This run uses the IHP SG13G2 PDK with a modified .lib file. The gates' delay, capacitance and power values were changed, so the results differ from those of the original IHP SG13G2. The other PDK files (.lef, .gds, wire RC) are unchanged.

==> config.mk <==
export PLATFORM = ihp-sg13g2
export DESIGN_NAME = multi_ch_measure_ctl_flat
export DESIGN_NICKNAME = d
export VERILOG_FILES = /design/src/rtl/multi_ch_measure_ctl_if.sv /design/src/rtl/multi_ch_measure_ctl.sv /design/src/flat_wrapper.sv
export SDC_FILE = /design/constraint.sdc
export NUM_CORES = 1
export LEC_CHECK = 0
export BUFFER_PORTS_ARGS = -buffer_cell sg13g2_buf_2
export CORE_MARGIN = 20
export CORE_UTILIZATION = 50
export DETAILED_ROUTE_END_ITERATION = 6
export GPL_TIMING_DRIVEN = 0
export LIB_FILES = /design/modified/sg13g2_stdcell_typ_1p20V_25C.lib
export PLACE_DENSITY = 0.71
export SYNTH_ARGS = -nofsm -noshare
export SYNTH_HDL_FRONTEND = slang
export SYNTH_SLANG_ARGS = --single-unit
==> constraint.sdc <==
create_clock -name clk_i -period 5.4 [get_ports clk_i]
set_input_delay 1.08 -clock clk_i [delete_from_list [all_inputs] [get_ports clk_i]]
set_output_delay 1.08 -clock clk_i [all_outputs]
set_load 0.01 [all_outputs]
==> src/rtl/multi_ch_measure_ctl_if.sv <==
// -----------------------------------------------------------------------------
// multi_ch_measure_ctl_if
//   Bundles the sweep configuration, the DAC / strobe / comparator handshakes
//   and the measurement-point stream of multi_ch_measure_ctl.
//
//   master : the controller (drives DAC, strobe, delay code, point stream)
//   slave  : the surrounding analog front end and measurement FIFO
// -----------------------------------------------------------------------------
interface multi_ch_measure_ctl_if #(
    parameter int N_CH = 4,
    parameter int TH_W = 16,
    parameter int DC_W = 10,
    parameter int CH_W = (N_CH > 1) ? $clog2(N_CH) : 1
);
    // configuration / control
    logic            run_i;
    logic            mode_i;
    logic [DC_W-1:0] d_start_i;
    logic [DC_W-1:0] d_stop_i;
    logic [DC_W-1:0] d_code_delta_i;
    logic [TH_W-1:0] threshold_delta_i;

    // comparators and strobe generator
    logic [N_CH-1:0] cmp_out_i;
    logic            stb_req_o;
    logic            stb_valid_i;

    // threshold DAC
    logic [TH_W-1:0] threshold_o;
    logic [CH_W-1:0] threshold_ch_o;
    logic            threshold_wre_o;
    logic            threshold_rdy_i;

    // delay line
    logic [DC_W-1:0] d_code_o;

    // measurement point stream
    logic            point_valid_o;
    logic            point_ready_i;
    logic [CH_W-1:0] point_ch_o;
    logic [DC_W-1:0] point_t_o;
    logic [TH_W-1:0] point_v_o;
    logic            point_sat_o;

    // status
    logic            busy_o;
    logic            done_o;

    modport master (
        input  run_i, mode_i, d_start_i, d_stop_i, d_code_delta_i, threshold_delta_i,
        input  cmp_out_i, stb_valid_i, threshold_rdy_i, point_ready_i,
        output stb_req_o, threshold_o, threshold_ch_o, threshold_wre_o, d_code_o,
        output point_valid_o, point_ch_o, point_t_o, point_v_o, point_sat_o,
        output busy_o, done_o
    );

    modport slave (
        output run_i, mode_i, d_start_i, d_stop_i, d_code_delta_i, threshold_delta_i,
        output cmp_out_i, stb_valid_i, threshold_rdy_i, point_ready_i,
        input  stb_req_o, threshold_o, threshold_ch_o, threshold_wre_o, d_code_o,
        input  point_valid_o, point_ch_o, point_t_o, point_v_o, point_sat_o,
        input  busy_o, done_o
    );
endinterface

==> src/rtl/multi_ch_measure_ctl.sv <==
// -----------------------------------------------------------------------------
// multi_ch_measure_ctl
//   Sweeps a shared delay-line code over [d_start, d_stop] and, at every delay
//   step, resolves the threshold crossing of each comparator channel in turn,
//   either by successive approximation (mode 1) or linear stepping (mode 0).
//   Each resolved point is offered on a valid/ready stream.
//
// Ports
//   clk_i   : clock
//   arst_i  : asynchronous active-high reset
//   bus     : multi_ch_measure_ctl_if.master (config, DAC, strobe,
//             comparator, delay code, point stream, busy/done)
//
// state    | meaning
// ---------+---------------------------------------------------------------
// IDLE     | waiting for run; outputs hold their last values
// SET_THR  | load working threshold into the DAC registers, pulse write
// WAIT_THR | wait for DAC settled
// REQ_STB  | pulse strobe request
// WAIT_STB | wait for strobe done, capture the current channel's comparator
// EVAL     | advance the search or resolve the point
// EMIT     | offer the point until accepted
// NEXT     | next channel, or next delay step, or finish the sweep
// -----------------------------------------------------------------------------
module multi_ch_measure_ctl #(
    parameter int N_CH = 4,
    parameter int TH_W = 16,
    parameter int DC_W = 10,
    parameter int CH_W = (N_CH > 1) ? $clog2(N_CH) : 1
) (
    input  logic                  clk_i,
    input  logic                  arst_i,
    multi_ch_measure_ctl_if.master bus
);

    localparam logic [2:0] S_IDLE     = 3'd0;
    localparam logic [2:0] S_SET_THR  = 3'd1;
    localparam logic [2:0] S_WAIT_THR = 3'd2;
    localparam logic [2:0] S_REQ_STB  = 3'd3;
    localparam logic [2:0] S_WAIT_STB = 3'd4;
    localparam logic [2:0] S_EVAL     = 3'd5;
    localparam logic [2:0] S_EMIT     = 3'd6;
    localparam logic [2:0] S_NEXT     = 3'd7;

    localparam int              BIT_W   = (TH_W > 1) ? $clog2(TH_W) : 1;
    localparam logic [TH_W-1:0] THR_MID = TH_W'(1) << (TH_W - 1);
    localparam logic [BIT_W-1:0] BIT_TOP = BIT_W'(TH_W - 1);
    localparam logic [CH_W-1:0] CH_LAST = CH_W'(N_CH - 1);

    logic [2:0]       state;
    logic             mode_q;
    logic [DC_W-1:0]  d_stop_q;
    logic [CH_W-1:0]  ch;
    logic [TH_W-1:0]  thr;          // working threshold of the running search
    logic [BIT_W-1:0] bit_idx;
    logic [TH_W-1:0]  last_hit;
    logic             hit_seen;
    logic             cmp_q;

    logic             stb_req;
    logic [TH_W-1:0]  threshold;
    logic [CH_W-1:0]  threshold_ch;
    logic             threshold_wre;
    logic [DC_W-1:0]  d_code;
    logic             point_valid;
    logic [CH_W-1:0]  point_ch;
    logic [DC_W-1:0]  point_t;
    logic [TH_W-1:0]  point_v;
    logic             point_sat;
    logic             busy;
    logic             done;

    logic [TH_W-1:0]  th_delta;
    logic [DC_W-1:0]  dc_delta;
    logic [TH_W:0]    lin_sum;
    logic [DC_W:0]    dc_sum;
    logic [TH_W-1:0]  bin_res;
    logic [TH_W-1:0]  bin_next;
    logic             emit_now;
    logic [TH_W-1:0]  emit_v;
    logic             emit_sat;

    // Step sizes of zero would stall the sweep, so they are promoted to one.
    // Sums are one bit wider so overflow shows up in the MSB.
    always_comb begin
        th_delta = (bus.threshold_delta_i == '0) ? TH_W'(1) : bus.threshold_delta_i;
        dc_delta = (bus.d_code_delta_i == '0) ? DC_W'(1) : bus.d_code_delta_i;
        lin_sum  = {1'b0, thr} + {1'b0, th_delta};
        dc_sum   = {1'b0, d_code} + {1'b0, dc_delta};

        bin_res = thr;
        if (!cmp_q) begin
            bin_res[bit_idx] = 1'b0;
        end
        bin_next = bin_res | (TH_W'(1) << (bit_idx - BIT_W'(1)));
    end

    always_comb begin
        emit_now = 1'b0;
        emit_v   = bin_res;
        emit_sat = (&bin_res) || ((bin_res == '0) && !cmp_q);
        if (mode_q) begin
            emit_now = (bit_idx == '0);
        end else if (!cmp_q) begin
            emit_now = 1'b1;
            emit_v   = last_hit;
            emit_sat = !hit_seen;
        end else if (lin_sum[TH_W]) begin
            emit_now = 1'b1;
            emit_v   = thr;
            emit_sat = 1'b1;
        end
    end

    always_ff @(posedge clk_i or posedge arst_i) begin
        if (arst_i) begin
            state         <= S_IDLE;
            mode_q        <= 1'b0;
            d_stop_q      <= '0;
            ch            <= '0;
            thr           <= '0;
            bit_idx       <= '0;
            last_hit      <= '0;
            hit_seen      <= 1'b0;
            cmp_q         <= 1'b0;
            stb_req       <= 1'b0;
            threshold     <= '0;
            threshold_ch  <= '0;
            threshold_wre <= 1'b0;
            d_code        <= '0;
            point_valid   <= 1'b0;
            point_ch      <= '0;
            point_t       <= '0;
            point_v       <= '0;
            point_sat     <= 1'b0;
            busy          <= 1'b0;
            done          <= 1'b0;
        end else begin
            threshold_wre <= 1'b0;
            stb_req       <= 1'b0;
            done          <= 1'b0;

            if ((state != S_IDLE) && !bus.run_i) begin
                // abort: DAC and delay codes deliberately keep their values
                state       <= S_IDLE;
                busy        <= 1'b0;
                point_valid <= 1'b0;
            end else begin
                case (state)
                    S_IDLE: begin
                        if (bus.run_i) begin
                            mode_q   <= bus.mode_i;
                            d_stop_q <= bus.d_stop_i;
                            d_code   <= bus.d_start_i;
                            ch       <= '0;
                            thr      <= bus.mode_i ? THR_MID : '0;
                            bit_idx  <= BIT_TOP;
                            last_hit <= '0;
                            hit_seen <= 1'b0;
                            busy     <= 1'b1;
                            state    <= S_SET_THR;
                        end
                    end
                    S_SET_THR: begin
                        threshold     <= thr;
                        threshold_ch  <= ch;
                        threshold_wre <= 1'b1;
                        state         <= S_WAIT_THR;
                    end
                    S_WAIT_THR: begin
                        if (bus.threshold_rdy_i) begin
                            state <= S_REQ_STB;
                        end
                    end
                    S_REQ_STB: begin
                        stb_req <= 1'b1;
                        state   <= S_WAIT_STB;
                    end
                    S_WAIT_STB: begin
                        if (bus.stb_valid_i) begin
                            cmp_q <= bus.cmp_out_i[ch];
                            state <= S_EVAL;
                        end
                    end
                    S_EVAL: begin
                        if (!mode_q && cmp_q) begin
                            last_hit <= thr;
                            hit_seen <= 1'b1;
                        end
                        if (emit_now) begin
                            point_valid <= 1'b1;
                            point_ch    <= ch;
                            point_t     <= d_code;
                            point_v     <= emit_v;
                            point_sat   <= emit_sat;
                            state       <= S_EMIT;
                        end else begin
                            if (mode_q) begin
                                thr     <= bin_next;
                                bit_idx <= bit_idx - BIT_W'(1);
                            end else begin
                                thr <= lin_sum[TH_W-1:0];
                            end
                            state <= S_SET_THR;
                        end
                    end
                    S_EMIT: begin
                        if (bus.point_ready_i) begin
                            point_valid <= 1'b0;
                            state       <= S_NEXT;
                        end
                    end
                    S_NEXT: begin
                        thr      <= mode_q ? THR_MID : '0;
                        bit_idx  <= BIT_TOP;
                        last_hit <= '0;
                        hit_seen <= 1'b0;
                        if (ch != CH_LAST) begin
                            ch    <= ch + CH_W'(1);
                            state <= S_SET_THR;
                        end else begin
                            ch <= '0;
                            if (dc_sum[DC_W] || (dc_sum > {1'b0, d_stop_q})) begin
                                busy  <= 1'b0;
                                done  <= 1'b1;
                                state <= S_IDLE;
                            end else begin
                                d_code <= dc_sum[DC_W-1:0];
                                state  <= S_SET_THR;
                            end
                        end
                    end
                    default: state <= S_IDLE;
                endcase
            end
        end
    end

    assign bus.stb_req_o       = stb_req;
    assign bus.threshold_o     = threshold;
    assign bus.threshold_ch_o  = threshold_ch;
    assign bus.threshold_wre_o = threshold_wre;
    assign bus.d_code_o        = d_code;
    assign bus.point_valid_o   = point_valid;
    assign bus.point_ch_o      = point_ch;
    assign bus.point_t_o       = point_t;
    assign bus.point_v_o       = point_v;
    assign bus.point_sat_o     = point_sat;
    assign bus.busy_o          = busy;
    assign bus.done_o          = done;

endmodule

==> src/flat_wrapper.sv <==
// flat-port wrapper written by rule: the top's interface ports become plain ports
module multi_ch_measure_ctl_flat 
#(
    parameter int N_CH = 4,
    parameter int TH_W = 16,
    parameter int DC_W = 10,
    parameter int CH_W = (N_CH > 1) ? $clog2(N_CH) : 1
)
  (clk_i, arst_i, bus_run_i, bus_mode_i, bus_d_start_i, bus_d_stop_i, bus_d_code_delta_i, bus_threshold_delta_i, bus_cmp_out_i, bus_stb_valid_i, bus_threshold_rdy_i, bus_point_ready_i, bus_stb_req_o, bus_threshold_o, bus_threshold_ch_o, bus_threshold_wre_o, bus_d_code_o, bus_point_valid_o, bus_point_ch_o, bus_point_t_o, bus_point_v_o, bus_point_sat_o, bus_busy_o, bus_done_o);
  multi_ch_measure_ctl_if #(.N_CH(N_CH), .TH_W(TH_W), .DC_W(DC_W), .CH_W(CH_W)) bus_i ();
  input  logic clk_i;
  input  logic arst_i;
  input wire logic [$bits(bus_i.run_i)-1:0] bus_run_i;
  input wire logic [$bits(bus_i.mode_i)-1:0] bus_mode_i;
  input wire logic [$bits(bus_i.d_start_i)-1:0] bus_d_start_i;
  input wire logic [$bits(bus_i.d_stop_i)-1:0] bus_d_stop_i;
  input wire logic [$bits(bus_i.d_code_delta_i)-1:0] bus_d_code_delta_i;
  input wire logic [$bits(bus_i.threshold_delta_i)-1:0] bus_threshold_delta_i;
  input wire logic [$bits(bus_i.cmp_out_i)-1:0] bus_cmp_out_i;
  input wire logic [$bits(bus_i.stb_valid_i)-1:0] bus_stb_valid_i;
  input wire logic [$bits(bus_i.threshold_rdy_i)-1:0] bus_threshold_rdy_i;
  input wire logic [$bits(bus_i.point_ready_i)-1:0] bus_point_ready_i;
  output wire logic [$bits(bus_i.stb_req_o)-1:0] bus_stb_req_o;
  output wire logic [$bits(bus_i.threshold_o)-1:0] bus_threshold_o;
  output wire logic [$bits(bus_i.threshold_ch_o)-1:0] bus_threshold_ch_o;
  output wire logic [$bits(bus_i.threshold_wre_o)-1:0] bus_threshold_wre_o;
  output wire logic [$bits(bus_i.d_code_o)-1:0] bus_d_code_o;
  output wire logic [$bits(bus_i.point_valid_o)-1:0] bus_point_valid_o;
  output wire logic [$bits(bus_i.point_ch_o)-1:0] bus_point_ch_o;
  output wire logic [$bits(bus_i.point_t_o)-1:0] bus_point_t_o;
  output wire logic [$bits(bus_i.point_v_o)-1:0] bus_point_v_o;
  output wire logic [$bits(bus_i.point_sat_o)-1:0] bus_point_sat_o;
  output wire logic [$bits(bus_i.busy_o)-1:0] bus_busy_o;
  output wire logic [$bits(bus_i.done_o)-1:0] bus_done_o;
  assign bus_i.run_i = bus_run_i;
  assign bus_i.mode_i = bus_mode_i;
  assign bus_i.d_start_i = bus_d_start_i;
  assign bus_i.d_stop_i = bus_d_stop_i;
  assign bus_i.d_code_delta_i = bus_d_code_delta_i;
  assign bus_i.threshold_delta_i = bus_threshold_delta_i;
  assign bus_i.cmp_out_i = bus_cmp_out_i;
  assign bus_i.stb_valid_i = bus_stb_valid_i;
  assign bus_i.threshold_rdy_i = bus_threshold_rdy_i;
  assign bus_i.point_ready_i = bus_point_ready_i;
  assign bus_stb_req_o = bus_i.stb_req_o;
  assign bus_threshold_o = bus_i.threshold_o;
  assign bus_threshold_ch_o = bus_i.threshold_ch_o;
  assign bus_threshold_wre_o = bus_i.threshold_wre_o;
  assign bus_d_code_o = bus_i.d_code_o;
  assign bus_point_valid_o = bus_i.point_valid_o;
  assign bus_point_ch_o = bus_i.point_ch_o;
  assign bus_point_t_o = bus_i.point_t_o;
  assign bus_point_v_o = bus_i.point_v_o;
  assign bus_point_sat_o = bus_i.point_sat_o;
  assign bus_busy_o = bus_i.busy_o;
  assign bus_done_o = bus_i.done_o;
  multi_ch_measure_ctl #(.N_CH(N_CH), .TH_W(TH_W), .DC_W(DC_W), .CH_W(CH_W)) u_core (.clk_i(clk_i), .arst_i(arst_i), .bus(bus_i));
endmodule
==> ihp-sg13g2_excerpts/config.mk <==
# Some lines of ihp-sg13g2/config.mk
# The design's config.mk overrides what is set with ?=.
export DONT_USE_CELLS += \
sg13g2_lgcp_1 \
sg13g2_sighold \
sg13g2_slgcp_1 \
sg13g2_dfrbp_2
export IO_PLACER_V ?= Metal2
export IO_PLACER_H ?= Metal3
export MIN_ROUTING_LAYER    ?= Metal2
export MAX_ROUTING_LAYER    ?= Metal5
==> ihp-sg13g2_excerpts/tech.lef <==
# Some lines of ihp-sg13g2/lef/sg13g2_tech.lef
LAYER Metal2
  TYPE ROUTING ;
  DIRECTION VERTICAL ;
  PITCH 0.48 ;
  WIDTH 0.20 ;
END Metal2
LAYER Metal3
  TYPE ROUTING ;
  DIRECTION HORIZONTAL ;
  PITCH 0.42 ;
  WIDTH 0.20 ;
END Metal3
LAYER Metal4
  TYPE ROUTING ;
  DIRECTION VERTICAL ;
  PITCH 0.48 ;
  WIDTH 0.20 ;
END Metal4
LAYER Metal5
  TYPE ROUTING ;
  DIRECTION HORIZONTAL ;
  PITCH 0.42 ;
  WIDTH 0.20 ;
END Metal5
# Some lines of ihp-sg13g2/lef/sg13g2_stdcell.lef
SITE CoreSite
  CLASS CORE ;
  SIZE 0.48 BY 3.78 ;
END CoreSite
==> ihp-sg13g2_excerpts/setRC.tcl <==
# Some lines of ihp-sg13g2/setRC.tcl
# kohm/um and pF/um, for estimates until the routed wires are extracted.
set_layer_rc -layer Metal2 -resistance 2.53519E-03 -capacitance 1.69121E-04
set_layer_rc -layer Metal3 -resistance 1.54329E-03 -capacitance 1.82832E-04
set_layer_rc -layer Metal4 -resistance 6.31424E-04 -capacitance 1.66454E-04
set_layer_rc -layer Metal5 -resistance 6.84051E-04 -capacitance 8.57431E-05
set_wire_rc -signal -resistance 2.07259E-03 -capacitance 1.73072E-04
set_wire_rc -clock -resistance 2.48603E-03 -capacitance 1.44812E-04
==> ihp-sg13g2_excerpts/modified/cells.lib <==
/* modified .lib: these are not the original PDK's values */
/* Excerpt of the modified library that the flow read. It holds, for a selection of cell families,
   the type with the most instances after synthesis. Some cells of the worst setup path after
   synthesis are included. Delay tables are given for some arcs of that path, cut to the rows and
   columns near its slews and loads. Where several tables fit an arc's edges, the slowest sets its
   delay; tables that set no delay on this path are left out. The other tables are samples, cut to
   their first index points. Other cells, attributes and tables are omitted. */
/* /design/modified/sg13g2_stdcell_typ_1p20V_25C.lib (modified) */
library (sg13g2_stdcell_typ_1p20V_25C) {
  delay_model : table_lookup;
  capacitive_load_unit (1,pf);
  leakage_power_unit : "1pW";
  time_unit : "1ns";
  voltage_unit : "1V";
  nom_voltage : 1.2;
  power_lut_template (POWER_7x7ds1) {
    variable_1 : input_transition_time;
    variable_2 : total_output_net_capacitance;
  }
  lu_table_template (TIMING_DELAY_7x7ds1) {
    variable_1 : input_net_transition;
    variable_2 : total_output_net_capacitance;
  }
  power_lut_template (passive_POWER_7x1ds1) {
    variable_1 : input_transition_time;
  }
  cell (sg13g2_a21oi_1) {
    area : 9.072;
    cell_leakage_power : 132.793;
    pin (Y) {
      direction : "output";
      function : "!((A1*A2)+B1)";
      max_capacitance : 0.3;
    }
    pin (A1) {
      direction : "input";
      capacitance : 0.00277281;
      rise_capacitance : 0.00274705;
      fall_capacitance : 0.00279857;
    }
    pin (A2) {
      direction : "input";
      capacitance : 0.00280553;
      rise_capacitance : 0.00284815;
      fall_capacitance : 0.00276291;
    }
    pin (B1) {
      direction : "input";
      capacitance : 0.00264803;
      rise_capacitance : 0.0027129;
      fall_capacitance : 0.00258317;
    }
  }
  cell (sg13g2_a22oi_1) {
    area : 10.8486;
    pin (Y) {
      direction : "output";
      function : "!((A1*A2)+(B1*B2))";
      max_capacitance : 0.3;
      timing () {
        related_pin : "A1";
        timing_sense : negative_unate;
        timing_type : combinational;
        when : "(A2 * B1)";
        cell_rise (TIMING_DELAY_7x7ds1) {
          index_1 ("0.0186, 0.0966");
          index_2 ("0.001, 0.0234");
          values ( \
            "0.0697571, 0.23936", \
            "0.105816, 0.282324" \
          );
        }
      }
    }
    pin (A1) {
      direction : "input";
      capacitance : 0.00285532;
      rise_capacitance : 0.00283412;
      fall_capacitance : 0.00287652;
    }
    pin (A2) {
      direction : "input";
      capacitance : 0.00284803;
      rise_capacitance : 0.0028953;
      fall_capacitance : 0.00280078;
    }
    pin (B1) {
      direction : "input";
      capacitance : 0.00279484;
      rise_capacitance : 0.00292105;
      fall_capacitance : 0.00266864;
    }
    pin (B2) {
      direction : "input";
      capacitance : 0.00277416;
      rise_capacitance : 0.00283249;
      fall_capacitance : 0.00271584;
    }
  }
  cell (sg13g2_and2_1) {
    area : 9.072;
    cell_leakage_power : 129.353;
    pin (X) {
      direction : "output";
      function : "(A*B)";
      max_capacitance : 0.3;
    }
    pin (A) {
      direction : "input";
      capacitance : 0.00261884;
      rise_capacitance : 0.0026207;
      fall_capacitance : 0.00261696;
    }
    pin (B) {
      direction : "input";
      capacitance : 0.0026122;
      rise_capacitance : 0.00266718;
      fall_capacitance : 0.00255722;
    }
  }
  cell (sg13g2_and4_1) {
    area : 14.5152;
    pin (X) {
      direction : "output";
      function : "(A*B*C*D)";
      max_capacitance : 0.3;
      timing () {
        related_pin : "A";
        timing_sense : positive_unate;
        timing_type : combinational;
        cell_fall (TIMING_DELAY_7x7ds1) {
          index_1 ("0.0186, 0.0966");
          index_2 ("0.001, 0.0234, 0.039");
          values ( \
            "0.0730771, 0.138614, 0.178677", \
            "0.114176, 0.181207, 0.221447" \
          );
        }
      }
    }
    pin (A) {
      direction : "input";
      capacitance : 0.00244086;
      rise_capacitance : 0.00242709;
      fall_capacitance : 0.00245463;
    }
    pin (B) {
      direction : "input";
      capacitance : 0.00257066;
      rise_capacitance : 0.00260617;
      fall_capacitance : 0.00253515;
    }
    pin (C) {
      direction : "input";
      capacitance : 0.00256593;
      rise_capacitance : 0.00261102;
      fall_capacitance : 0.00252083;
    }
    pin (D) {
      direction : "input";
      capacitance : 0.00257412;
      rise_capacitance : 0.00262894;
      fall_capacitance : 0.0025193;
    }
  }
  cell (sg13g2_buf_1) {
    area : 7.2576;
    cell_leakage_power : 142.309;
    pin (X) {
      direction : "output";
      function : "A";
      max_capacitance : 0.3;
    }
    pin (A) {
      direction : "input";
      capacitance : 0.00199178;
      rise_capacitance : 0.0020176;
      fall_capacitance : 0.00196596;
    }
  }
  cell (sg13g2_buf_8) {
    area : 23.5872;
    pin (X) {
      direction : "output";
      function : "A";
      max_capacitance : 2.4;
      timing () {
        related_pin : "A";
        timing_sense : positive_unate;
        timing_type : combinational;
        cell_rise (TIMING_DELAY_7x7ds1) {
          index_1 ("0.0186, 0.0966");
          index_2 ("0.001, 0.1872");
          values ( \
            "0.0832469, 0.191779", \
            "0.139581, 0.249866" \
          );
        }
      }
    }
    pin (A) {
      direction : "input";
      capacitance : 0.00753789;
      rise_capacitance : 0.00766379;
      fall_capacitance : 0.00741199;
    }
  }
  cell (sg13g2_dfrbpq_1) {
    area : 48.9888;
    cell_leakage_power : 444.149;
    pin (Q) {
      direction : "output";
      function : "IQ";
      max_capacitance : 0.3;
      timing () {
        related_pin : "CLK";
        timing_sense : non_unate;
        timing_type : rising_edge;
        cell_rise (TIMING_DELAY_7x7ds1) {
          index_1 ("0.0186, 0.0966");
          index_2 ("0.001, 0.0234, 0.039");
          values ( \
            "0.259478, 0.367783, 0.439688", \
            "0.321846, 0.431105, 0.503202" \
          );
        }
      }
    }
    pin (CLK) {
      direction : "input";
      capacitance : 0.00301895;
      rise_capacitance : 0.00323659;
      fall_capacitance : 0.00276504;
      internal_power () {
        rise_power (passive_POWER_7x1ds1) {
          index_1 ("0.0186, 0.0966");
          values ( \
            "0.0143608, 0.0138587" \
          );
        }
      }
    }
    pin (D) {
      direction : "input";
      capacitance : 0.00154739;
      rise_capacitance : 0.00153639;
      fall_capacitance : 0.00155839;
    }
    pin (RESET_B) {
      direction : "input";
      capacitance : 0.00554446;
      rise_capacitance : 0.00555528;
      fall_capacitance : 0.00553543;
    }
    ff (IQ,IQN) {
      clear : "RESET_B'";
      clocked_on : "CLK";
      next_state : "D";
    }
  }
  cell (sg13g2_inv_1) {
    area : 5.4432;
    cell_leakage_power : 105.845;
    pin (Y) {
      direction : "output";
      function : "!(A)";
      max_capacitance : 0.3;
      timing () {
        related_pin : "A";
        timing_sense : negative_unate;
        timing_type : combinational;
        cell_rise (TIMING_DELAY_7x7ds1) {
          index_1 ("0.0186, 0.0966, 0.174");
          index_2 ("0.001, 0.0234");
          values ( \
            "0.0275567, 0.113762", \
            "0.0533768, 0.170688", \
            "0.0662755, 0.21578" \
          );
        }
      }
    }
    pin (A) {
      direction : "input";
      capacitance : 0.00275275;
      rise_capacitance : 0.00280243;
      fall_capacitance : 0.00270308;
    }
  }
  cell (sg13g2_mux2_1) {
    area : 18.144;
    cell_leakage_power : 197.071;
    pin (X) {
      direction : "output";
      function : "(!S*A0)+(S*A1)";
      max_capacitance : 0.3;
      timing () {
        related_pin : "S";
        timing_sense : negative_unate;
        timing_type : combinational;
        when : "(A0 * !A1)";
        cell_fall (TIMING_DELAY_7x7ds1) {
          index_1 ("0.0966, 0.174, 0.3294");
          index_2 ("0.001, 0.0234, 0.039");
          values ( \
            "0.184031, 0.254657, 0.293443", \
            "0.206795, 0.277294, 0.31624", \
            "0.239447, 0.310046, 0.348885" \
          );
        }
      }
      internal_power () {
        related_pin : "S";
        rise_power (POWER_7x7ds1) {
          index_1 ("0.0186, 0.0966");
          index_2 ("0.001, 0.0234, 0.039");
          values ( \
            "0.0149767, 0.0156047, 0.01565", \
            "0.014826, 0.0154221, 0.0155185" \
          );
        }
      }
    }
    pin (A0) {
      direction : "input";
      capacitance : 0.00239127;
      rise_capacitance : 0.00242779;
      fall_capacitance : 0.00235475;
    }
    pin (A1) {
      direction : "input";
      capacitance : 0.00248076;
      rise_capacitance : 0.00251713;
      fall_capacitance : 0.0024444;
    }
    pin (S) {
      direction : "input";
      capacitance : 0.00434327;
      rise_capacitance : 0.00438307;
      fall_capacitance : 0.00430347;
    }
  }
  cell (sg13g2_nand2_1) {
    area : 7.2576;
    cell_leakage_power : 90.9951;
    pin (Y) {
      direction : "output";
      function : "!(A*B)";
      max_capacitance : 0.3;
      timing () {
        related_pin : "A";
        timing_sense : negative_unate;
        timing_type : combinational;
        cell_rise (TIMING_DELAY_7x7ds1) {
          index_1 ("0.0186, 0.0966, 0.174");
          index_2 ("0.001, 0.0234");
          values ( \
            "0.0206734, 0.0790429", \
            "0.0397721, 0.117857", \
            "0.0493032, 0.14861" \
          );
        }
      }
    }
    pin (A) {
      direction : "input";
      capacitance : 0.00303023;
      rise_capacitance : 0.00307402;
      fall_capacitance : 0.00298643;
    }
    pin (B) {
      direction : "input";
      capacitance : 0.00312703;
      rise_capacitance : 0.00325083;
      fall_capacitance : 0.00300321;
    }
  }
  cell (sg13g2_nor2_1) {
    area : 7.2576;
    cell_leakage_power : 115.264;
    pin (Y) {
      direction : "output";
      function : "!(A+B)";
      max_capacitance : 0.3;
    }
    pin (A) {
      direction : "input";
      capacitance : 0.00364882;
      rise_capacitance : 0.00361462;
      fall_capacitance : 0.00368302;
    }
    pin (B) {
      direction : "input";
      capacitance : 0.00350287;
      rise_capacitance : 0.00359132;
      fall_capacitance : 0.00341441;
    }
  }
  cell (sg13g2_nor4_2) {
    area : 21.7728;
    pin (Y) {
      direction : "output";
      function : "!(A+B+C+D)";
      max_capacitance : 0.6;
      timing () {
        related_pin : "C";
        timing_sense : negative_unate;
        timing_type : combinational;
        cell_rise (TIMING_DELAY_7x7ds1) {
          index_1 ("0.0186, 0.0966, 0.174");
          index_2 ("0.001, 0.0468, 0.078");
          values ( \
            "0.104298, 0.417817, 0.628081", \
            "0.131288, 0.447597, 0.658497", \
            "0.149431, 0.475285, 0.686458" \
          );
        }
      }
    }
    pin (A) {
      direction : "input";
      capacitance : 0.00691066;
      rise_capacitance : 0.00683082;
      fall_capacitance : 0.00699048;
    }
    pin (B) {
      direction : "input";
      capacitance : 0.00686059;
      rise_capacitance : 0.00683977;
      fall_capacitance : 0.0068814;
    }
    pin (C) {
      direction : "input";
      capacitance : 0.00680647;
      rise_capacitance : 0.00684018;
      fall_capacitance : 0.00677276;
    }
    pin (D) {
      direction : "input";
      capacitance : 0.00664076;
      rise_capacitance : 0.00686242;
      fall_capacitance : 0.00641911;
    }
  }
  cell (sg13g2_o21ai_1) {
    area : 9.072;
    cell_leakage_power : 184.894;
    pin (Y) {
      direction : "output";
      function : "!((A1+A2)*B1)";
      max_capacitance : 0.3;
      timing () {
        related_pin : "A1";
        timing_sense : negative_unate;
        timing_type : combinational;
        cell_fall (TIMING_DELAY_7x7ds1) {
          index_1 ("0.0186, 0.0966, 0.174");
          index_2 ("0.001, 0.0234, 0.039");
          values ( \
            "0.0588552, 0.179558, 0.261742", \
            "0.0929795, 0.224225, 0.307003", \
            "0.114155, 0.261998, 0.348047" \
          );
        }
      }
      internal_power () {
        related_pin : "B1";
        rise_power (POWER_7x7ds1) {
          index_1 ("0.0186, 0.0966, 0.174");
          index_2 ("0.001, 0.0234");
          values ( \
            "0.00265826, 0.00346437", \
            "0.00241752, 0.00309389", \
            "0.00265026, 0.00286683" \
          );
        }
      }
    }
    pin (A1) {
      direction : "input";
      capacitance : 0.003911;
      rise_capacitance : 0.00401845;
      fall_capacitance : 0.00380355;
    }
    pin (A2) {
      direction : "input";
      capacitance : 0.0038751;
      rise_capacitance : 0.00409195;
      fall_capacitance : 0.00365825;
    }
    pin (B1) {
      direction : "input";
      capacitance : 0.00372317;
      rise_capacitance : 0.00382756;
      fall_capacitance : 0.00361878;
    }
  }
  cell (sg13g2_or2_1) {
    area : 9.072;
    cell_leakage_power : 151.661;
    pin (X) {
      direction : "output";
      function : "(A+B)";
      max_capacitance : 0.3;
    }
    pin (A) {
      direction : "input";
      capacitance : 0.00207375;
      rise_capacitance : 0.00206581;
      fall_capacitance : 0.00208168;
    }
    pin (B) {
      direction : "input";
      capacitance : 0.00192958;
      rise_capacitance : 0.00197313;
      fall_capacitance : 0.00188603;
    }
  }
  cell (sg13g2_or4_1) {
    area : 14.5152;
    pin (X) {
      direction : "output";
      function : "(A+B+C+D)";
      max_capacitance : 0.3;
      timing () {
        related_pin : "B";
        timing_sense : positive_unate;
        timing_type : combinational;
        cell_fall (TIMING_DELAY_7x7ds1) {
          index_1 ("0.0186, 0.0966");
          index_2 ("0.001, 0.0234, 0.039");
          values ( \
            "0.163192, 0.241432, 0.278546", \
            "0.187066, 0.265447, 0.302723" \
          );
        }
      }
    }
    pin (A) {
      direction : "input";
      capacitance : 0.00217379;
      rise_capacitance : 0.00218486;
      fall_capacitance : 0.00216273;
    }
    pin (B) {
      direction : "input";
      capacitance : 0.00209761;
      rise_capacitance : 0.00212709;
      fall_capacitance : 0.00206813;
    }
    pin (C) {
      direction : "input";
      capacitance : 0.00207009;
      rise_capacitance : 0.00211291;
      fall_capacitance : 0.00202727;
    }
    pin (D) {
      direction : "input";
      capacitance : 0.00200112;
      rise_capacitance : 0.00208872;
      fall_capacitance : 0.00191353;
    }
  }
  cell (sg13g2_xnor2_1) {
    area : 14.5152;
    cell_leakage_power : 186.976;
    pin (Y) {
      direction : "output";
      function : "!(A^B)";
      max_capacitance : 0.3;
      timing () {
        related_pin : "A";
        timing_sense : non_unate;
        timing_type : combinational;
        cell_rise (TIMING_DELAY_7x7ds1) {
          index_1 ("0.0186, 0.0966");
          index_2 ("0.001, 0.0234");
          values ( \
            "0.0462367, 0.158453", \
            "0.0696471, 0.185796" \
          );
        }
      }
    }
    pin (A) {
      direction : "input";
      capacitance : 0.00652128;
      rise_capacitance : 0.00655978;
      fall_capacitance : 0.00648278;
    }
    pin (B) {
      direction : "input";
      capacitance : 0.00590244;
      rise_capacitance : 0.00592715;
      fall_capacitance : 0.00587773;
    }
  }
}
Results with the modified .lib:
Word level (Yosys, flattened, before mapping)
Cells that the tools add are included.
{ "word_totals": {"ff_bits": 116, "in_bits": 57, "output_inout_bits": 62} }
{ "op_classes": {"addsub": 4, "n_lt_le_gt_ge": 4, "eq_ne": 21, "n_shift": 1, "mux": 65, "bitwise_logic": 4, "reduce_logical": 33} }
{ "op_table": {"columns": ["op", "count"], "rows": [
  ["$mux W16", 12],
  ["$pmux W16 S3", 2],
  ["$mux W10", 4],
  ["$logic_not A16 Y1", 2],
  ["$mux W1", 26],
  ["$pmux W3 S8", 1],
  ["$mux W3", 7],
  ["$pmux W10 S2", 1],
  ["$add A16 B16 Y17", 1],
  ["$and A16 B16 Y16", 1],
  ["$not A16 Y16", 1],
  ["$or A16 B16 Y16", 1],
  ["$reduce_and A16 Y1", 1],
  ["$reduce_and A4 Y1", 4],
  ["$shl A1 B4 Y16 const A", 1],
  ["$ne A3 B2 Y1 const B", 5],
  ["$reduce_and A3 Y1", 5],
  ["$eq A3 B3 Y1 const B", 4],
  ["$mux W4", 3],
  ["$pmux W4 S3", 1],
  ["$reduce_bool A3 Y1", 4],
  ["$add A10 B10 Y11", 1],
  ["$gt A11 B10 Y1", 1],
  ["$logic_not A10 Y1", 1],
  ["other kinds (25)", 42]
]} }

Longest topological paths before layout
{ "logic_depth": {"depth_word": 13, "ltp_mapped": 17, "depth_no_buf": 11} }

Worst setup path before layout
No wires, ideal clock.
{ "synth_path": {"path_type": "input to register", "from": "input bus_d_code_delta_i[1]", "to": "register u_core.d_code[1], in the netlist u_core.bus.d_code_o[1]", "setup_ps": 225, "arrival_time_ps": 3407, "required_ps": 5175, "slack_ps": 1769, "cell_stages": 16, "n_path_buf": 6, "cell_sequence": "buf_8 > or4_1 > buf_4 > nor4_2 > or3_1 > buf_8 > a21oi_2 > o21ai_1 > mux2_1 > and4_1 > a221oi_1 > buf_4 > o21ai_1 > buf_8 > buf_16 > a22oi_1"} }
{ "synth_between": {"elab_chain_len": 7, "elab_cells_between_ends": 10, "classes_between": "add/sub (1); order compare (1); eq/ne (1); mux (4); reduce/logical (3)"} }
{ "synth_lines": {"columns": ["element", "line_no", "source"], "rows": [
  ["start, declared", "flat_wrapper.sv:17", "input wire logic [$bits(bus_i.d_code_delta_i)-1:0] bus_d_code_delta_i;"],
  ["$logic_not A10 Y1", "multi_ch_measure_ctl.sv:87", "dc_delta = (bus.d_code_delta_i == '0) ? DC_W'(1) : bus.d_code_delta_i;"],
  ["$mux W10 (*)", "multi_ch_measure_ctl.sv:87", null],
  ["$add A10 B10 Y11 (*)", "multi_ch_measure_ctl.sv:89", "dc_sum = {1'b0, d_code} + {1'b0, dc_delta};"],
  ["$gt A11 B10 Y1", "multi_ch_measure_ctl.sv:223", "if (dc_sum[DC_W] || (dc_sum > {1'b0, d_stop_q})) begin"],
  ["$logic_or A1 B1 Y1", "multi_ch_measure_ctl.sv:223", null],
  ["$ne A2 B2 Y1 (no source line)", null, null],
  ["$reduce_and A5 Y1 (no source line)", null, null],
  ["end signal, assigned", "multi_ch_measure_ctl.sv:154", "d_code <= bus.d_start_i;"],
  ["end signal, assigned", "multi_ch_measure_ctl.sv:228", "d_code <= dc_sum[DC_W-1:0];"],
  ["end, declared", "multi_ch_measure_ctl.sv:64", "logic [DC_W-1:0] d_code;"]
]} }
Mark *: on every way between the ends. The rest lies on a longest branch, timed or not. The select of a mux whose other input is x is not followed.
A chain may end at the register's enable or synchronous reset.

Worst setup path after layout
{ "layout_path": {"from": "input bus_d_code_delta_i[9]", "to": "register u_core.d_code[4], in the netlist u_core.bus.d_code_o[4]"} }
Same word-level chain as after synthesis.

The excerpt's cells in the synthesized netlist
{ "synth_cells_by_type": {"columns": ["cell", "count", "area_um2"], "rows": [
  ["o21ai_1", 164, 1487.8],
  ["dfrbpq_1", 116, 5682.7],
  ["nand2_1", 113, 820.1],
  ["nor2_1", 72, 522.5],
  ["buf_1", 70, 508.0],
  ["a21oi_1", 58, 526.2],
  ["mux2_1", 46, 834.6],
  ["inv_1", 34, 185.1],
  ["a22oi_1", 29, 314.6],
  ["and2_1", 25, 226.8],
  ["or2_1", 25, 226.8],
  ["xnor2_1", 23, 333.8],
  ["buf_8", 6, 141.5],
  ["or4_1", 6, 87.1],
  ["nor4_2", 2, 43.5],
  ["and4_1", 2, 29.0],
  ["other types (20)", 220, 2496.6],
  ["all cells", 1011, 14466.9]
]} }

Cell delays on the worst setup path before layout
No wires, ideal clock.
{ "synth_path_start": {"path_type": "input to register", "input_arrival_ns": 1.0800} }
{ "synth_arcs": {"columns": ["cell", "arc", "edges", "in_slew_ns", "fanout", "output_load_pF", "cell_delay_ns"], "rows": [
  ["buf_8", "A to X", "fall to fall", 0.0000, 6, 0.0243, 0.0929],
  ["or4_1", "B to X", "fall to fall", 0.0358, 1, 0.0031, 0.1759],
  ["buf_4", "A to X", "fall to fall", 0.0382, 5, 0.0179, 0.1246],
  ["nor4_2", "C to Y", "fall to rise", 0.0436, 5, 0.0178, 0.2284],
  ["or3_1", "A to X", "rise to rise", 0.2417, 1, 0.0077, 0.1547],
  ["buf_8", "A to X", "rise to rise", 0.0438, 6, 0.0211, 0.1132],
  ["a21oi_2", "A2 to Y", "rise to fall", 0.0376, 2, 0.0071, 0.0784],
  ["o21ai_1", "A2 to Y", "fall to rise", 0.0649, 2, 0.0109, 0.1875],
  ["mux2_1", "S to X", "rise to fall", 0.1862, 1, 0.0024, 0.2139],
  ["and4_1", "A to X", "fall to fall", 0.0365, 1, 0.0027, 0.0876],
  ["a221oi_1", "B2 to Y", "fall to rise", 0.0275, 1, 0.0034, 0.1703],
  ["buf_4", "A to X", "rise to rise", 0.1450, 5, 0.0173, 0.2158],
  ["o21ai_1", "A1 to Y", "rise to fall", 0.0599, 1, 0.0074, 0.1131],
  ["buf_8", "A to X", "fall to fall", 0.0841, 9, 0.0427, 0.1626],
  ["buf_16", "A to X", "fall to fall", 0.0497, 10, 0.0381, 0.1260],
  ["a22oi_1", "A1 to Y", "fall to rise", 0.0359, 1, 0.0015, 0.0819]
]} }
{ "synth_path_end": {"arrival_time_ns": 3.4067, "required_ns": 5.1754, "slack_ns": 1.7688} }

Results with the modified .lib:
==> results.md <==
* Status: complete, but fails checks
* Failing checks: max-fanout violations
* Post-DR vias/cell at roughly 6.6
* Largest stage delay on the critical path at slightly above 0.3 ns
* Crit-path cells: buf_4 > or4_1 > buf_4 > nor4_2 > or3_1 > buf_8 > a21oi_2 > o21ai_1 > mux2_1 > and4_1 > a221oi_1 > buf_4 > o21ai_1 > buf_8 > buf_1 > buf_16 > buf_1 > a22oi_1
* DRT Pass-1 Iters at 4
* Top sig layer: Metal5
* Post_cts resized at 0
* Most frequent cell after synthesis: o21ai_1
* Num CTS Buffers at 49
* Placed cells at between 1,000 and 1,500
* RSZ-0062 raised after global routing: no
* Fillers at roughly 1,500
* Die area at between 40,000 and 50,000 µm²
* Fraction of layout cells with a size suffix above 1 at 0.171
* Setup violators final at 0
* Post-synth top cells: 164 x o21ai_1, 116 x dfrbpq_1, 113 x nand2_1, 72 x nor2_1, 70 x buf_1
* Cell area after synthesis at about 14,000 µm²
* P_sw at approximately 770 µW
* Total number of clock tree sinks at approximately 120
* Well Taps at 0
* Avg WL per Cell at just under 30 µm
* Synthesized netlist cell count at slightly above 1,000
* Gr ovfl total at 0
* Floorplan row count at 44
* Width of the chip at 210 µm
* Crit path DAT at around 4.7 ns
* Clock latency on the worst-skew pair at 0.56 ns
* Critical path endpoint category: flop
* Final Non-Filler Cells at 1,237
* Pwr dens at roughly 250 nW/µm²
* Global-route wire length before repair at roughly 56,000 µm
* Slew Viols, Final at 0
* Logic pwr share at 0.175
* Fmax achieved at 230 MHz
* Sw frac at 0.174
* Largest net degree at the start of global routing at 17
* Dpl ws at roughly 0.47 ns
* Fin crit share at 0.804
* Worst-path clk slew at ~0.04 ns
* Area growth from synthesis to layout at 21.1%
* Routed Metal2 length at about 18,000 µm
* Port Buffers at 96
* Postcts setup bufs at 0
* CTS tree: built
* Area leader, netlist: dfrbpq_1
* Area of placed instances at about 16,000 µm²
* Area contributors post-synth: dfrbpq_1 39%, o21ai_1 10%, mux2_1 5.8%
* Syn_nets at roughly 1,100
* Global Route Usage Sum at 0.109
* Crit path max-delay family: buffers and inverters
* Max-fanout violation count at 1
* Static leakage at 0.776 µW
* Final #Nets at around 1,300
* FF+latch count, synth at roughly 120
* Maximum VDD drop at 3.14 mV
* Worst path required time at about 5.7 ns
* Ys Warns at 1
* Slew Limit Headroom at 0.824
* Area of the core at ~28,000 µm²
* CP max-delay cell: nor4_2
* Mean Syn Cell Area at approximately 14 µm²
* Hold slack final at about 0.44 ns
* Fin crit period at 4.34 ns
* Top Ports at 119
* Measured slew at the worst slew-check pin at around 0.44 ns
* CP startpoint kind: input pin
* Crit Path Class: input pin to flop
* Cts hold-fix bufs at 0
* Antenna violations before repair at 0
* Placer Congestion at approximately 0.55
* Critical path buffers and inverters at 8
* Final ANT Viol Nets at 0
* Fin. Hold Viols at 0
* Routed WL at around 36,000 µm
* Setup Skew at a little under 0.008 ns
* Peak fanout along the critical path at 8
* DR iter-0 viols at between 500 and 600
* Pint at around 3700 µW
* Crit-path most repeated cell: buf_4
* Routed vias at roughly 8,100
* Yosys top cell area share at 0.393
* Reg power frac at 0.376
* Starting density of the core at 0.512
* Final Worst Setup Slack at approximately 1.1 ns
* Max-cap violations at 0
* Number of global-route vias before repair at between 8,000 and 9,000
* CTS max path bufs at 3
* Routed wl Metal3 at 17,000 µm
* Clock share of power at 0.448
* DP Wirelength at 29,000 µm
* Final Instance Area at about 18,000 µm²
* Die height at 210 µm
* Hold WC Path Type: flop to flop
* Unique masters post-synth at 36
* Sequential area share after synthesis at 0.393
* Clock root buffer: buf_8
* Ys flop type: dfrbpq_1
* Htree depth at 5
* Diodes inserted at 0
* Metal4 routed wirelength at about 1900 µm
* Residual DRC at 0
==> power groups by stage <==
stage               Combinational, µW  Sequential, µW  Clock (µW)
finish                            776            1670        1980
global route                      833            1670        2040
CTS                               768            1670        1990
detailed placement                764            1680           0
global placement                  725            1700           0
floorplan                         533            1700           0
==> metrics by stage <==
step	setup TNS, ns	util	total power, µW
floorplan	0	-	2230
global placement	-55.25	0.543	2420
CTS	0	0.620	4420
global route	0	0.620	4540
finish	0	0.620	4430
detailed placement	0	0.560	2450
==> tightest hold or removal path, cell delays in order (launching register included) <==
cell and delay (ns):
dfrbpq_1 0.29, nand2_1 0.04, o21ai_1 0.05
==> placed cells by master, fill, tap and decap left out <==
cell      count
buf_8        39
buf_16       17
nor3_1       36
a21oi_2       3
nor2b_1       7
xor2_1       12
mux2_1       46
buf_4        34
nand2_2       1
and3_1        1
nor4_2        2
or2_1        25
xnor2_1      23
a22oi_1      29
and2_1       25
inv_1        34
dfrbpq_1    116
nand2b_1     23
nor2_2        2
a221oi_1     11
nand4_1      14
nor4_1       17
a21oi_1      58
mux4_1        1
or3_1         4
or4_1         6
a21o_1       21
buf_1       139
nand2_1     113
nand3_1      22
buf_2       113
and4_1        2
nor2b_2       1
o21ai_1     164
nand3b_1      4
nor2_1       72
==> cell families after synthesis <==
family | share of synthesized area
and+or+nand+nor | 0.225
buffers and inverters | 0.0936
AOI/OAI and AO/OA | 0.193
xor gates and xnor gates | 0.0351
muxes | 0.0603
DFF | 0.393
==> state kept, by name, indices dropped and copies added, names as in the netlist <==
register                    flops
u_core.bus.threshold_o         16
u_core.bus.point_valid_o        1
u_core.bus.point_v_o           16
u_core.thr                     16
u_core.bus.threshold_wre_o      1
u_core.last_hit                16
u_core.bus.point_sat_o          1
u_core.bus.d_code_o            10
u_core.bus.threshold_ch_o       2
u_core.cmp_q                    1
u_core.d_stop_q                10
u_core.bus.point_ch_o           2
u_core.mode_q                   1
u_core.bus.done_o               1
u_core.state                    3
u_core.bit_idx                  4
u_core.ch                       2
u_core.bus.stb_req_o            1
u_core.bus.busy_o               1
u_core.hit_seen                 1
u_core.bus.point_t_o           10
==> layout make-up <==
type,instances,area [µm²],share of cell area
Buffer,116,1170,0.0667
Inverter,34,185,0.0106
Clock buffer,61,1680,0.0958
Sequential cell,116,5680,0.324
Multi-Input combinational cell,745,7430,0.424
Timing Repair Buffer,165,1370,0.0783
==> worst paths after layout <==
path / from / to / slack [ns] / cells past startpoint
setup reg to reg: u_core.bus.d_code_o[1] / u_core.bus.d_code_o[4] / 1.30 / 17
hold / removal: u_core.bus.point_t_o[6] / u_core.bus.point_t_o[6] / 0.44 / 2
hold reg to reg: u_core.bus.point_t_o[6] / u_core.bus.point_t_o[6] / 0.44 / 2
max in group asynchronous: arst_i / u_core.bus.threshold_o[1] / 2.93 / 6
setup / recovery: bus_d_code_delta_i[9] / u_core.bus.d_code_o[4] / 1.06 / 18
min in group asynchronous: arst_i / u_core.bus.point_t_o[8] / 1.38 / 4
==> routing by layer <==
layer,GRT usage,up-vias
Metal4,0.00309,5
Metal2,0.258,3814
Metal1,-,4019
Metal5,0,-
Metal3,0.183,301
No activity file was read; power rests on OpenSTA's default activity.
